--- src/rtl/seg7_pkg.sv ---
// Shared constants, state encoding and hex decode for the 4-digit 7-segment scan driver.
// All segment and anode values here are active-low.
package seg7_pkg;

  localparam logic [6:0] SEG_OFF = 7'h7F;
  localparam logic [3:0] AN_OFF  = 4'hF;

  typedef enum logic {
    ST_BLANK = 1'b0,
    ST_SHOW  = 1'b1
  } scan_state_t;

  // Bit order of the result is {g,f,e,d,c,b,a}
  function automatic logic [6:0] hex_to_seg(input logic [3:0] nibble);
    logic [6:0] s;
    case (nibble)
      4'h0:    s = 7'b1000000;
      4'h1:    s = 7'b1111001;
      4'h2:    s = 7'b0100100;
      4'h3:    s = 7'b0110000;
      4'h4:    s = 7'b0011001;
      4'h5:    s = 7'b0010010;
      4'h6:    s = 7'b0000010;
      4'h7:    s = 7'b1111000;
      4'h8:    s = 7'b0000000;
      4'h9:    s = 7'b0010000;
      4'hA:    s = 7'b0001000;
      4'hB:    s = 7'b0000011;
      4'hC:    s = 7'b1000110;
      4'hD:    s = 7'b0100001;
      4'hE:    s = 7'b0000110;
      default: s = 7'b0001110;
    endcase
    return s;
  endfunction

endpackage

--- src/rtl/seg7_hex_decode.sv ---
// Combinational nibble to active-low {g..a} segment pattern.
module seg7_hex_decode
  import seg7_pkg::*;
(
  input  logic [3:0] nibble,
  output logic [6:0] seg
);

  always_comb begin
    seg = hex_to_seg(nibble);
  end

endmodule

--- src/rtl/seg7_scan_driver.sv ---
// Time-multiplexed 4-digit common-anode driver with blanking gaps, per-frame
// input snapshot and optional leading-zero suppression.
module seg7_scan_driver
  import seg7_pkg::*;
#(
  parameter int SHOW_CYCLES  = 49984,
  parameter int BLANK_CYCLES = 16,
  parameter int CNT_W        = 16
) (
  input  logic       clk,
  input  logic       rst,
  input  logic       enable,
  input  logic [3:0] digit0,
  input  logic [3:0] digit1,
  input  logic [3:0] digit2,
  input  logic [3:0] digit3,
  input  logic [3:0] dp_in,
  input  logic       zero_blank,
  output logic [3:0] an,
  output logic [6:0] seg,
  output logic       dp,
  output logic       frame_tick
);

  localparam logic [CNT_W-1:0] SHOW_LAST  = CNT_W'(SHOW_CYCLES - 1);
  localparam logic [CNT_W-1:0] BLANK_LAST = CNT_W'(BLANK_CYCLES - 1);
  localparam logic [CNT_W-1:0] CNT_ONE    = CNT_W'(1);

  scan_state_t      state, state_n;
  logic [1:0]       idx, idx_n;
  logic [CNT_W-1:0] cnt, cnt_n;
  logic             need_start, need_start_n;
  logic             snap;

  logic [3:0][3:0]  sh_digit;
  logic [3:0]       sh_dp;
  logic             sh_zb;

  logic [3:0]       suppress;
  logic [6:0]       cur_seg;
  logic             lit;
  logic [3:0]       an_n;
  logic [6:0]       seg_n;
  logic             dp_n;

  seg7_hex_decode u_decode (
    .nibble (sh_digit[idx]),
    .seg    (cur_seg)
  );

  // A digit is suppressed only if it and every digit to its left are zero
  always_comb begin
    suppress    = 4'b0000;
    suppress[3] = sh_zb && (sh_digit[3] == 4'h0);
    suppress[2] = suppress[3] && (sh_digit[2] == 4'h0);
    suppress[1] = suppress[2] && (sh_digit[1] == 4'h0);
  end

  // need_start forces a fresh frame (with snapshot) after reset or re-enable
  always_comb begin
    state_n      = state;
    idx_n        = idx;
    cnt_n        = cnt;
    need_start_n = need_start;
    snap         = 1'b0;

    if (!enable) begin
      state_n      = ST_BLANK;
      idx_n        = 2'd0;
      cnt_n        = '0;
      need_start_n = 1'b1;
    end else if (need_start) begin
      state_n      = ST_BLANK;
      idx_n        = 2'd0;
      cnt_n        = '0;
      need_start_n = 1'b0;
      snap         = 1'b1;
    end else if (state == ST_BLANK) begin
      if (cnt == BLANK_LAST) begin
        state_n = ST_SHOW;
        cnt_n   = '0;
      end else begin
        cnt_n = cnt + CNT_ONE;
      end
    end else begin
      if (cnt == SHOW_LAST) begin
        state_n = ST_BLANK;
        cnt_n   = '0;
        idx_n   = idx + 2'd1;
        snap    = (idx == 2'd3);
      end else begin
        cnt_n = cnt + CNT_ONE;
      end
    end
  end

  // Pin values are derived from the next state so they change on the same edge
  always_comb begin
    lit   = (state_n == ST_SHOW) && !suppress[idx];
    an_n  = AN_OFF;
    seg_n = SEG_OFF;
    dp_n  = 1'b1;
    if (lit) begin
      an_n  = ~(4'b0001 << idx);
      seg_n = cur_seg;
      dp_n  = ~sh_dp[idx];
    end
  end

  always_ff @(posedge clk) begin
    if (rst) begin
      state      <= ST_BLANK;
      idx        <= 2'd0;
      cnt        <= '0;
      need_start <= 1'b1;
      sh_digit   <= '0;
      sh_dp      <= 4'b0000;
      sh_zb      <= 1'b0;
      an         <= AN_OFF;
      seg        <= SEG_OFF;
      dp         <= 1'b1;
      frame_tick <= 1'b0;
    end else begin
      state      <= state_n;
      idx        <= idx_n;
      cnt        <= cnt_n;
      need_start <= need_start_n;
      an         <= an_n;
      seg        <= seg_n;
      dp         <= dp_n;
      frame_tick <= snap;
      if (snap) begin
        sh_digit <= {digit3, digit2, digit1, digit0};
        sh_dp    <= dp_in;
        sh_zb    <= zero_blank;
      end
    end
  end

endmodule

--- config.mk ---
export PLATFORM = ihp-sg13g2
export DESIGN_NAME = seg7_scan_driver
export DESIGN_NICKNAME = d
export VERILOG_FILES = /design/src/rtl/seg7_pkg.sv /design/src/rtl/seg7_hex_decode.sv /design/src/rtl/seg7_scan_driver.sv
export SDC_FILE = /design/constraint.sdc
export NUM_CORES = 1
export LEC_CHECK = 0
export BUFFER_PORTS_ARGS = -buffer_cell sg13g2_buf_2
export CORE_MARGIN = 25
export CORE_UTILIZATION = 60
export DETAILED_ROUTE_END_ITERATION = 16
export HOLD_SLACK_MARGIN = 0.1
export PLACE_DENSITY = 0.94
export REMOVE_ABC_BUFFERS = 1
export SYNTH_ARGS = -nofsm -noshare
export SYNTH_HDL_FRONTEND = slang
export SYNTH_SLANG_ARGS = --single-unit
--- constraint.sdc ---
create_clock -name clk -period 3.07 [get_ports clk]
set_input_delay 0.1535 -clock clk [delete_from_list [all_inputs] [get_ports clk]]
set_output_delay 0.1535 -clock clk [all_outputs]
set_load 0.02 [all_outputs]
== Word-level counts from Yosys, hierarchy flattened ==
Memories as Yosys holds them, arrays and structs flattened. A register that Yosys moved wholly into a read port is not among the register bits.
Index checks and enable logic that the tools add are counted.

* Register bits: 47
* Latch bits: 0
* Bits in writable memories: 0
* ROM bits: 112
* Input port bits: 24
* Output and inout port bits: 13
* Word-level logic and storage cells: 55
* Memories kept: 1

{| class="wikitable"
|+ Memory list
! memory !! words !! bits a word !! read ports !! clocked after memory_dff !! write ports !! line !! source
|-
| (name not given) || 16 || 7 || 1 || 1 || 0 || seg7_pkg.sv:16 || <nowiki>case (nibble)</nowiki>
|}

* Add/subtract/negate cells: 2
* $mul: 0
* Div/mod/pow operators: 0
* Order comparisons: 1
* Equal/unequal tests: 3
* Shift operators: 1
* Muxes and demuxes: 19
* Bitwise logic cells: 4
* Reduce and logical (&&, ||, !) cells: 11

{| class="wikitable"
|+ Operators by type and width
! operator !! count
|-
| 2-to-1 mux 16 bit || 3
|-
| adder 16 x 1 -> 16 bit, second input constant || 1
|-
| == test 16 bit, second input constant || 1
|-
| == test 16 x 4 -> 1 bit, second input constant || 1
|-
| zero test 4 bit || 3
|-
| 2-to-1 mux 1 bit || 12
|-
| binary-select mux 4 bit (select 2 bit) || 1
|-
| binary-select mux 1 bit (select 2 bit) || 2
|-
| logical AND 1 bit || 4
|-
| 2-to-1 mux 4 bit || 1
|-
| inverter 4 bit || 1
|-
| << shifter 1 x 2 -> 4 bit, first input constant || 1
|-
| < comparator 2 x 3 -> 1 bit, second input constant || 1
|-
| inverter 1 bit || 3
|-
| OR reduction 3 bit || 1
|-
| adder 2 x 1 -> 2 bit, second input constant || 1
|-
| == test 2 bit, second input constant || 1
|-
| AND reduction 2 bit || 1
|-
| OR reduction 2 bit || 1
|-
| zero test 1 bit || 1
|}

== Logic depth before layout (Yosys ltp) ==
Gate-level depths: netlist (run 1).

* Word-level depth: 10
* Depth in mapped cells: 7
* Depth with buffers taken out: 5

== By module ==
From an unflattened synthesis (run 1), not the netlist that was laid out.

* Cell total of the unflattened synthesis: 287
* Area total of the unflattened synthesis: 5361.4 um^2

{| class="wikitable"
|+ Modules (own cells, without submodules)
! module !! instances !! cells each !! area an instance (um^2) !! sequential area each (um^2)
|-
| seg7_scan_driver || 1 || 251 || 4966.0 || 2645.4
|-
| seg7_hex_decode || 1 || 36 || 395.4 || 0.0
|}

== Worst setup path after synthesis (run 1) ==
Ideal clock, no wire load.

* Path kind: reg2reg
* From: register cnt[6]
* To: register an[1]
* Library setup time: 0.133 ns
* Arrival time: 1.031 ns
* Data required time: 2.937 ns
* Slack: 1.906 ns
* Cell stages (with the launch flop): 7
* Path buffers: 1
* Clock period less this slack: 1.164 ns
* Cells stage by stage: dfrbpq_1 > or4_1 > nor4_2 > a21oi_2 > nor4_2 > buf_8 > nand3_1

* Word-level cells in the longest chain between the ends: 8
* Elaborated cells between the ends (all ways): 10
* Classes of those cells: eq/ne: 2; mux: 5; bitwise: 1; reduce/logical: 2

{| class="wikitable"
|+ Ends and longest elaborated chain
! item !! line !! source
|-
| from (decl) || seg7_scan_driver.sv:31 || <nowiki>logic [CNT_W-1:0] cnt, cnt_n;</nowiki>
|-
| from (signal assigned) || seg7_scan_driver.sv:126 || <nowiki>cnt <= cnt_n;</nowiki>
|-
| == test 16 x 4 -> 1 bit or == test 16 bit (tied branches) || seg7_scan_driver.sv:79, seg7_scan_driver.sv:86 ||
|-
| 2-to-1 mux 1 bit (on tied branches) || seg7_scan_driver.sv:79, seg7_scan_driver.sv:86 ||
|-
| 2-to-1 mux 1 bit (*) || seg7_scan_driver.sv:78 || <nowiki>end else if (state == ST_BLANK) begin</nowiki>
|-
| 2-to-1 mux 1 bit (*) || seg7_scan_driver.sv:72 || <nowiki>end else if (need_start) begin</nowiki>
|-
| 2-to-1 mux 1 bit (*) || seg7_scan_driver.sv:67 || <nowiki>if (!enable) begin</nowiki>
|-
| logical AND 1 bit (*) || seg7_scan_driver.sv:99 || <nowiki>lit = (state_n == ST_SHOW) && !suppress[idx];</nowiki>
|-
| inverter 1 bit (no line) (*) || -- ||
|-
| OR reduction 2 bit (no line) (*) || -- ||
|-
| to (signal assigned) || seg7_scan_driver.sv:128 || <nowiki>an <= an_n;</nowiki>
|-
| to (decl) || seg7_scan_driver.sv:19 || <nowiki>output logic [3:0] an,</nowiki>
|}

Mark *: on every way between the ends. The rest lies on a longest branch, timed or not.
A chain may end at the register's enable or synchronous reset.

== Worst setup path after layout (run 1) ==
* From: register idx[0]
* To: register seg[5]

* Word-level cells in the longest chain between the ends: 6
* Elaborated cells between the ends (all ways): 8
* Classes of those cells: mux: 4; bitwise: 1; reduce/logical: 3

{| class="wikitable"
|+ Ends and longest elaborated chain
! item !! line !! source
|-
| from (decl) || seg7_scan_driver.sv:30 || <nowiki>logic [1:0] idx, idx_n;</nowiki>
|-
| from (signal assigned) || seg7_scan_driver.sv:125 || <nowiki>idx <= idx_n;</nowiki>
|-
| binary-select mux 1 bit (select 2 bit) || seg7_scan_driver.sv:99 ||
|-
| 2-to-1 mux 1 bit (implied by the code) || seg7_scan_driver.sv:99 ||
|-
| zero test 1 bit || seg7_scan_driver.sv:99 ||
|-
| logical AND 1 bit || seg7_scan_driver.sv:99 ||
|-
| inverter 1 bit (no line) || -- ||
|-
| OR reduction 2 bit (no line) || -- ||
|-
| to (decl) || seg7_scan_driver.sv:20 || <nowiki>output logic [6:0] seg,</nowiki>
|}

Several ways; a longest one is shown, not always the timed one. The select of a mux whose other input is x is not followed.

==> summary.md, run 1 <==
| Metric | Value |
|---|---|
| Area grow syn2layout | `24.18%` |
| # Taps | `0` |
| Total gr overflow | `0` |
| CP Capture Type | `register` |
| I/O Buffers | `36` |
| Sinks on the clock net | `54` |
| Num CTS Buffers | `9` |
| CTS tree | `built` |
| F_max | `between 0.6 and 0.7 GHz` |
| Tightest Pin Transition | `0.3202 ns` |
| # diodes | `0` |
| Reg clk slew, reported paths | `0.05 ns` |
| Placed Cells | `351` |
| Slew headroom | `0.8723` |
| Setup TNS | `0 ns` |
| Sequential area share after synthesis | `0.5597` |
| Max Slew Vio Count | `0` |
| GRT Util Overall | `0.06301` |
| Max-fanout violation count | `0` |
| DP Area | `5401 um2` |
| Min Tclk post-route | `1.577 ns` |
| # rows | `23` |
| WP data required | `~3.2 ns` |
| Io pins | `37` |
| Syn. warnings | `1` |
| Power per cell area | `218.3 nW/um2` |
| Top cells by area, synth | `dfrbpq_1 (56%), nand2_1 (8.9%), a21oi_1 (4.8%)` |
| Startpoint Class | `register` |
| Final Skew | `about 0.0086 ns` |
| Clk buf depth | `2` |
| Post-route antenna net violation count | `0` |
| Outcome | `complete, no violations` |
| Final hold vios | `0` |
| Core ar. | `7637 um2` |
| Largest vdd supply drop | `approximately 1900 uV` |
| Root buffer cell | `buf_4` |
| Post-Route Utilization | `0.7686` |
| Main synth FF type | `dfrbpq_1` |
| Vias in the first global route | `2237` |
| Die height | `138.8 um` |
| #FFs+latches synth | `54` |
| Initial core utilization | `0.6189` |
| Kind of critical path | `reg -> reg` |
| Syn Inst Count | `roughly 260` |
| Area leader, netlist | `dfrbpq_1` |
| RR Startpoint | `idx[0]` |
| Crit path launch | `idx[0]` |
| Max Cap Viol | `0` |
| Hold_sp | `digit0[0]` |
| First-pass GRT wire length | `between 10 and 15 mm` |
| GPL Wtd Cong | `0.4959` |
| Detailed Routing Iterations Pass 1 | `4` |
| Unique cell type count in the Yosys netlist | `31` |
| Via density | `5.866` |
| WP data arrival | `about 1.7 ns` |
| H-tree depth | `3` |
| DP Wirelength | `6.203 mm` |
| Clock Latency Late Sink | `0.24 ns` |
| Setup violators final | `0` |
| Worst hold path type | `in -> reg` |
| Fin area | `~5900 um2` |
| Final nets | `406` |
| Drt wl/cell | `23.14 um` |
| Antenna violations before repair | `0` |
| RSZ-0062 raised after global routing | `false` |
| Detailed-route DRC error count | `0` |
| Fin crit share | `0.5137` |
| Vias after detailed routing | `between 2000 and 2500` |
| Final hold slack | `0.1156 ns` |
| Post-CTS setup buffer count | `0` |
| Initial drt markers | `181` |
| Final WL | `8.839 mm` |
| Share of cells above drive strength 1 | `0.1283` |
| Die ar. | `roughly 19000 um2` |
| Post-Layout Cell Count | `382` |
| Die W | `138.8 um` |
| Leak | `145.1 nW` |
| Maximum number of pins on one net before global-route repair | `9` |
| Cell area after synthesis | `4727 um2` |
| Crit path max fanout | `8` |
| Synth Area per Inst | `18.04 um2` |
| Yosys top cell area share | `0.5597` |
## final timing paths
kind	end	slack, ns	cells after the start
hold / removal	sh_digit[0]	0.12	3
setup reg to reg	seg[5]	1.49	6
hold reg to reg	sh_zb	0.32	2
setup / recovery	seg[5]	1.49	6
## timing repair
action,CTS,global route
hold buffers,17,3
setup endpoints to repair,0,0
resized for setup,0,0
hold endpoints to repair,17,3
## where the power goes
part	internal (mW)	switching [mW]
Clock	0.110	0.141
Combinational	0.0368	0.0414
Sequential	0.943	0.00890
## flip-flops by register name (all words and copies together), names as in the netlist
signal,cells
cnt,16
sh_digit,16
seg,7
an,4
sh_dp,4
idx,2
dp,1
frame_tick,1
need_start,1
sh_zb,1
state,1
## worst max-delay path, stage by stage (launching register included)
cell and delay (ns):
dfrbpq_1 0.27, buf_1 0.31, mux4_1 0.39, nor2b_1 0.24
nor3_1 0.08, a221oi_1 0.10, nand2_1 0.07
## Yosys cell counts (3+ instances only)
cell      count
nor4_2        3
nor2_1       25
inv_1         5
nand2_1      58
dfrbpq_1     54
xor2_1       11
nand4_1       5
a21oi_1      25
nor4_1        3
xnor2_1       5
nand2b_1      5
o21ai_1       3
mux4_1        5
nor3_1        5
buf_1         8
nand3_1      17
## cells by family after synthesis
group	Yosys count	synth area share
xor+xnor	16	0.04914
flops	54	0.5597
simple gates	134	0.2434
mux	6	0.04415
other cells	1	0.001536
compound gates	34	0.07023
buf+inv	17	0.03186
## layer usage
metal	global-route usage	share of wire	routed length [um]	vias up
Metal1	-	-	-	1130
Metal2	0.1733	0.54	4780	1023
Metal3	0.08878	0.40	3561	88
Metal4	0	0.056	497	0
Metal5	0	0	0	-
## stage by stage
stage / total power [mW] / worst slack (ns)
6_report: 1.281 / 1.493
5_1_grt: 1.317 / 1.423
4_1_cts: 1.279 / 1.554
3_5_place_dp: 1.022 / 1.581
3_3_place_gp: 1.019 / 1.657
2_1_floorplan: 0.9964 / 1.793
## placed cells by master, fill, tap and decap left out, types with 7 or more instances in the layout
cell / count
dfrbpq_1: 54
nand2_1: 58
xor2_1: 11
nor2_1: 25
tiehi: 54
nand3_1: 17
dlygate4sd3_1: 20
buf_1: 12
inv_1: 7
buf_2: 36
a21oi_1: 25
buf_4: 9
## area by class of cell
type	count	area, um2
clock buffers	9	130.6
clock inverters	2	10.89
fillers	305	1767
inverters	5	27.22
multi-input cells	190	1923
flip-flops and latches	54	2645
tie cells	54	391.9
repair buffers	68	740.3
Note: power is estimated with default switching activity, not from simulation.
==> inputs of run 2 (changes only) <==
--- a/config.mk
+++ b/config.mk
@@ -7,10 +7,10 @@
 export LEC_CHECK = 0
 export BUFFER_PORTS_ARGS = -buffer_cell sg13g2_buf_2
 export CORE_MARGIN = 25
-export CORE_UTILIZATION = 60
+export CORE_UTILIZATION = 51
 export DETAILED_ROUTE_END_ITERATION = 16
 export HOLD_SLACK_MARGIN = 0.1
-export PLACE_DENSITY = 0.94
+export PLACE_DENSITY = 0.86
 export REMOVE_ABC_BUFFERS = 1
 export SYNTH_ARGS = -nofsm -noshare
 export SYNTH_HDL_FRONTEND = slang
==> constraint.sdc (replaced) <==
create_clock -name clk -period 1.35 [get_ports clk]
set_input_delay 0.0675 -clock clk [delete_from_list [all_inputs] [get_ports clk]]
set_output_delay 0.0675 -clock clk [all_outputs]
set_load 0.02 [all_outputs]
==> summary.md, run 2 (synthesized netlist as in run 1, its figures left out) <==
| Metric | Value |
|---|---|
| Outcome | `complete, no violations` |
| RSZ-0062 raised after global routing | `true` |
| CP Cell Sequence | `or4_1 -> nor4_2 -> a21oi_2 -> nor4_2 -> buf_2 -> nand4_1` |
| Core ar. | `9027 um2` |
| Min Tclk post-route | `1.306 ns` |
| CP endpoint | `seg[3]` |
| Final nets | `425` |
| Crit-path max cell delay | `0.22 ns` |
| Cells on worst reg2reg path | `6` |
| Commonest non-fill, non-tap cell in the layout | `nand2_1` |
| Num CTS Buffers | `9` |
| Top cell by count, worst path | `nor4_2` |
| # diodes | `0` |
| DP Wirelength | `6.350 mm` |
| Root buffer cell | `buf_4` |
| Reg-to-reg endpoint | `seg[3]` |
| RR Startpoint | `cnt[9]` |
| Final WL | `roughly 8.6 mm` |
| Initial core utilization | `0.5236` |
| Detailed-route DRC error count | `0` |
| Max Slew Vio Count | `0` |
| Initial drt markers | `104` |
| Final hold vios | `0` |
| Worst hold path type | `reg -> reg` |
| Max-fanout violation count | `0` |
| Leak | `220.3 nW` |
| Power per cell area | `around 480 nW/um2` |
| Maximum number of pins on one net before global-route repair | `9` |
| Post-route antenna net violation count | `0` |
| GPL Wtd Cong | `about 0.49` |
| Slew headroom | `0.9193` |
| Sinks on the clock net | `54` |
| Crit path max fanout | `8` |
| Detailed Routing Iterations Pass 1 | `4` |
| WP data required | `about 1.5 ns` |
| Drt wl/cell | `21.56 um` |
| Area grow syn2layout | `28.75%` |
| Crit path launch | `cnt[9]` |
| Antenna violations before repair | `0` |
| R2r setup slk | `0.04 ns` |
| Io pins | `37` |
| Commonest cells after routing, fill and taps aside | `nand2_1 (58), tiehi (54), dfrbpq_1 (50)` |
| Setup ws final | `roughly 0.044 ns` |
| Fin crit share | `0.9673` |
| Largest vdd supply drop | `10860 uV` |
| Final hold slack | `just over 0.3 ns` |
| # rows | `25` |
| Top flop regs | `cnt: 16 flops, sh_digit: 16 flops, seg: 7 flops` |
| # Taps | `0` |
| F_max | `0.7657 GHz` |
| CP Capture Type | `register` |
| Reg clk slew, reported paths | `0.05 ns` |
| Fin area | `6086 um2` |
| I/O Buffers | `36` |
| Setup violators final | `0` |
| Post-Place Worst Slack | `0.02182 ns` |
| Die ar. | `21390 um2` |
| Final Skew | `0.004433 ns` |
| H-tree depth | `3` |
| Via density | `5.441` |
| Slowest-stage cell, CP | `or4_1` |
| Total gr overflow | `0` |
| GRT Util Overall | `0.05685` |
| DP Area | `between 5000 and 6000 um2` |
| Die W | `146.3 um` |
| Clk buf depth | `2` |
| Tightest Pin Transition | `roughly 0.20 ns` |
| Clock Latency Late Sink | `0.24 ns` |
| Vias in the first global route | `2172` |
| Die height | `roughly 150 um` |
| CTS tree | `built` |
| Max Cap Viol | `0` |
| First-pass GRT wire length | `roughly 14 mm` |
| Kind of critical path | `reg -> reg` |
| Startpoint Class | `register` |
| Share of cells above drive strength 1 | `0.1546` |
| Vias after detailed routing | `2182` |
| WP data arrival | `1.41 ns` |
run 2: cell types whose count changed in the layout (fill, tap and decap cells not counted), sizes merged:
cell / previous run / this run
buf: 57 / 73
dlygate4sd3: 20 / 23
run 2: layout make-up:
cell class	count	area, um2
Fill cell	413	2941
Sequential cell	54	2653
Multi-Input combinational cell	190	1936
Timing Repair Buffer	87	936.2
Tie cell	54	391.9
Clock buffer	9	130.6
Inverter	5	27.22
Clock inverter	2	10.89
run 2: how the worst min path moves through the flow:
stage	start	to	slack, ns	cells after the start
floorplan	rst	sh_digit[0]	0.12	1
global placement	rst	sh_dp[3]	0.24	2
detailed placement	rst	sh_dp[2]	0.23	2
CTS	sh_digit[2]	sh_digit[2]	0.30	2
global route	sh_dp[2]	sh_dp[2]	0.33	2
finish	sh_dp[2]	sh_dp[2]	0.30	2
run 2: through the flow:
| stage | TNS, ns | instances | power, mW | utilization |
|---|---|---|---|---|
| 2_1_floorplan | 0 | 303 | 2.266 | - |
| 3_3_place_gp | 0 | 361 | 2.322 | 0.6096 |
| 3_5_place_dp | 0 | 361 | 2.328 | 0.6096 |
| 4_1_cts | 0 | 395 | 2.932 | 0.6669 |
| 5_1_grt | -0.06263 | 401 | 3.030 | 0.6742 |
| 6_report | 0 | 401 | 2.928 | 0.6742 |
run 2: what timing repair did:
action / in CTS / in global routing
hold buffers: 23 / 0
endpoints found under the setup margin: 0 / 26
hold endpoints to repair: 23 / 0
resized for setup: 0 / 8
setup buffers: 0 / 6
run 2: worst max-delay path, delay by kind of cell (launching register included):
kind | cells | cell delay [ns]
flip-flops | 1 | 0.20
buffers and inverters | 1 | 0.17
AO/OA/AOI/OAI | 1 | 0.10
AND/OR/NAND/NOR | 4 | 0.70
run 2: report_power, final:
part	internal, mW	switching [mW]	total (mW)
clock network	0.250	0.326	0.576
logic	0.0934	0.0955	0.189
registers	2.15	0.0170	2.16
total	2.49	0.439	2.93
run 2: routing by layer:
metal / vias to the layer above / GRT usage / routed length (um)
Metal1: 1164 / - / -
Metal2: 973 / 0.1596 / 4860
Metal3: 45 / 0.07775 / 3476
Metal4: 0 / 0 / 308
Metal5: - / 0 / 0
==> inputs of run 3 (changes only) <==
--- a/config.mk
+++ b/config.mk
@@ -6,11 +6,13 @@
 export NUM_CORES = 1
 export LEC_CHECK = 0
 export BUFFER_PORTS_ARGS = -buffer_cell sg13g2_buf_2
+export CELL_PAD_IN_SITES_DETAIL_PLACEMENT = 0
+export CELL_PAD_IN_SITES_GLOBAL_PLACEMENT = 1
 export CORE_MARGIN = 25
-export CORE_UTILIZATION = 51
+export CORE_UTILIZATION = 42
 export DETAILED_ROUTE_END_ITERATION = 16
 export HOLD_SLACK_MARGIN = 0.1
-export PLACE_DENSITY = 0.86
+export PLACE_DENSITY = 0.87
 export REMOVE_ABC_BUFFERS = 1
 export SYNTH_ARGS = -nofsm -noshare
 export SYNTH_HDL_FRONTEND = slang
==> summary.md, run 3 (synthesized netlist as in run 1, its figures left out) <==
| Metric | Value |
|---|---|
| Final hold vios | `0` |
| Final WL | `8.095 mm` |
| Metal3 WL | `about 3.5 mm` |
| Clock group share of total power | `0.199` |
| Max Cap Viol | `0` |
| Top flop regs | `cnt: 16 flops, sh_digit: 16 flops, seg: 7 flops` |
| # Taps | `0` |
| Tightest Pin Transition | `0.3199 ns` |
| Int Power | `2.493 mW` |
| Comb power frac | `0.065` |
| # diodes | `0` |
| Metal2 wire length | `4.378 mm` |
| Commonest cells after routing, fill and taps aside | `nand2_1 (58), dfrbpq_1 (54), tiehi (54)` |
| Total gr overflow | `0` |
| RSZ-0062 raised after global routing | `true` |
| CP Capture Type | `register` |
| Initial core utilization | `0.4386` |
| Multi-input logic area | `about 1900 um2` |
| Crit-path max cell delay | `~0.25 ns` |
| I/O Buffers | `36` |
| Die ar. | `24360 um2` |
| Post-Layout Cell Count | `401` |
| Worst hold path type | `reg -> reg` |
| Root buffer cell | `buf_4` |
| Commonest non-fill, non-tap cell in the layout | `nand2_1` |
| Post-route antenna net violation count | `0` |
| Kind of critical path | `reg -> reg` |
| Num CTS Buffers | `9` |
| Fin crit share | `0.9339` |
| Slew headroom | `0.8724` |
| Post-Route Utilization | `0.5652` |
| Power per cell area | `between 400 and 500 nW/um2` |
| # rows | `27` |
| Slowest-stage cell, CP | `or4_1` |
| Antenna violations before repair | `0` |
| Placed Cells | `366` |
| WP data arrival | `1.37 ns` |
| Area grow syn2layout | `28.87%` |
| Crit path max fanout | `8` |
| Setup violators final | `0` |
| Share of cells above drive strength 1 | `0.1446` |
| Final nets | `425` |
| Min Tclk post-route | `1.261 ns` |
| GPL Wtd Cong | `around 0.5` |
| Switching power | `0.4385 mW` |
| Storage element area | `2645 um2` |
| Detailed-route DRC error count | `0` |
| Startpoint Class | `register` |
| Clock Latency Late Sink | `0.24 ns` |
| Routed wl Metal4 | `approximately 230 um` |
| GRT Util Overall | `0.04816` |
| Max Slew Vio Count | `0` |
| Via density | `5.214` |
| Fillcell total | `592` |
| Hold_sp | `sh_dp[2]` |
| Vias after detailed routing | `2091` |
| Initial drt markers | `between 150 and 200` |
| Top cell by count, worst path | `nor4_2` |
| Io pins | `37` |
| Max-fanout violation count | `0` |
| Final Skew | `about 0.0079 ns` |
| Outcome | `complete, no violations` |
| Die height | `approximately 160 um` |
| F_max | `0.7932 GHz` |
| DP Wirelength | `6.157 mm` |
| Delay-heaviest family, CP | `simple AND/OR/NAND/NOR gates` |
| Maximum number of pins on one net before global-route repair | `9` |
| Leak | `between 300 and 400 nW` |
| Crit path launch | `cnt[7]` |
| First-pass GRT wire length | `13.04 mm` |
| RR Startpoint | `cnt[7]` |
| WP data required | `around 1.5 ns` |
| Vias in the first global route | `2131` |
| Drt wl/cell | `about 20 um` |
| Largest vdd supply drop | `6521 uV` |
| Reg power frac | `0.737` |
| Sinks on the clock net | `between 50 and 60` |
| Clk buf depth | `2` |
| Net Sw Frac | `0.1496` |
| Reg clk slew, reported paths | `0.05 ns` |
| Detailed Routing Iterations Pass 1 | `4` |
| CTS tree | `built` |
| CP Cell Sequence | `or4_1 -> nor4_2 -> a21oi_2 -> nor4_2 -> buf_4 -> nand4_1` |
| Die W | `156.1 um` |
| Core ar. | `10780 um2` |
| H-tree depth | `3` |
| CP Buf/Inv Count | `1` |
==> run 3: path summary, 6_finish.rpt <==
path                   end  slack, ns  cells past startpoint
setup / recovery    seg[3]       0.09                      6
hold / removal    sh_dp[2]       0.30                      2
setup reg to reg    seg[3]       0.09                      6
hold reg to reg   sh_dp[2]       0.30                      2
==> run 3: area by class of cell <==
| cell class | instances | share of cell area |
|---|---|---|
| Sequential cell | 54 | 0.4343 |
| Clock inverter | 2 | 0.001787 |
| Timing Repair Buffer | 87 | 0.1576 |
| Tie cell | 54 | 0.06434 |
| Clock buffer | 9 | 0.02145 |
| Multi-Input combinational cell | 190 | 0.3161 |
| Inverter | 5 | 0.004468 |
==> run 3: repair_timing <==
action | in CTS | in global routing
hold endpoints to repair | 23 | 0
hold buffers | 23 | 0
endpoints found under the setup margin | 0 | 17
resized for setup | 0 | 3
setup buffers | 0 | 1
==> run 3: per-stage QoR <==
step | setup slack, ns | hold slack, ns | TNS [ns] | power [mW] | cell area [um2]
6_report | 0.08928 | 0.2975 | 0 | 2.932 | 6091
5_1_grt | -0.01049 | 0.3220 | -0.01049 | 3.042 | 6091
4_1_cts | 0.05497 | 0.3047 | 0 | 2.951 | 6067
3_5_place_dp | 0.06177 | 0.2278 | 0 | 2.333 | 5550
3_3_place_gp | 0.09434 | 0.2285 | 0 | 2.330 | 5550
2_1_floorplan | 0.07270 | 0.1202 | 0 | 2.266 | 4988
==> run 3: tightest hold or removal path, stage by stage, from the launching register on <==
cell and delay [ns]:
dfrbpq_1 0.18, nand2_1 0.03, a21oi_1 0.05
==> run 3: routing by layer <==
metal   share of wire  GRT usage  vias up
Metal5              0          0        -
Metal4          0.028          0        0
Metal3           0.43    0.07135       39
Metal2           0.54     0.1279      883
Metal1              -          -     1169
==> run 3: power by group through the flow <==
stage / logic [mW] / registers (mW) / clock network (mW)
CTS: 0.185 / 2.16 / 0.607
finish: 0.189 / 2.16 / 0.583
global route: 0.210 / 2.16 / 0.674
floorplan: 0.0817 / 2.18 / 0
global placement: 0.143 / 2.19 / 0
detailed placement: 0.144 / 2.19 / 0
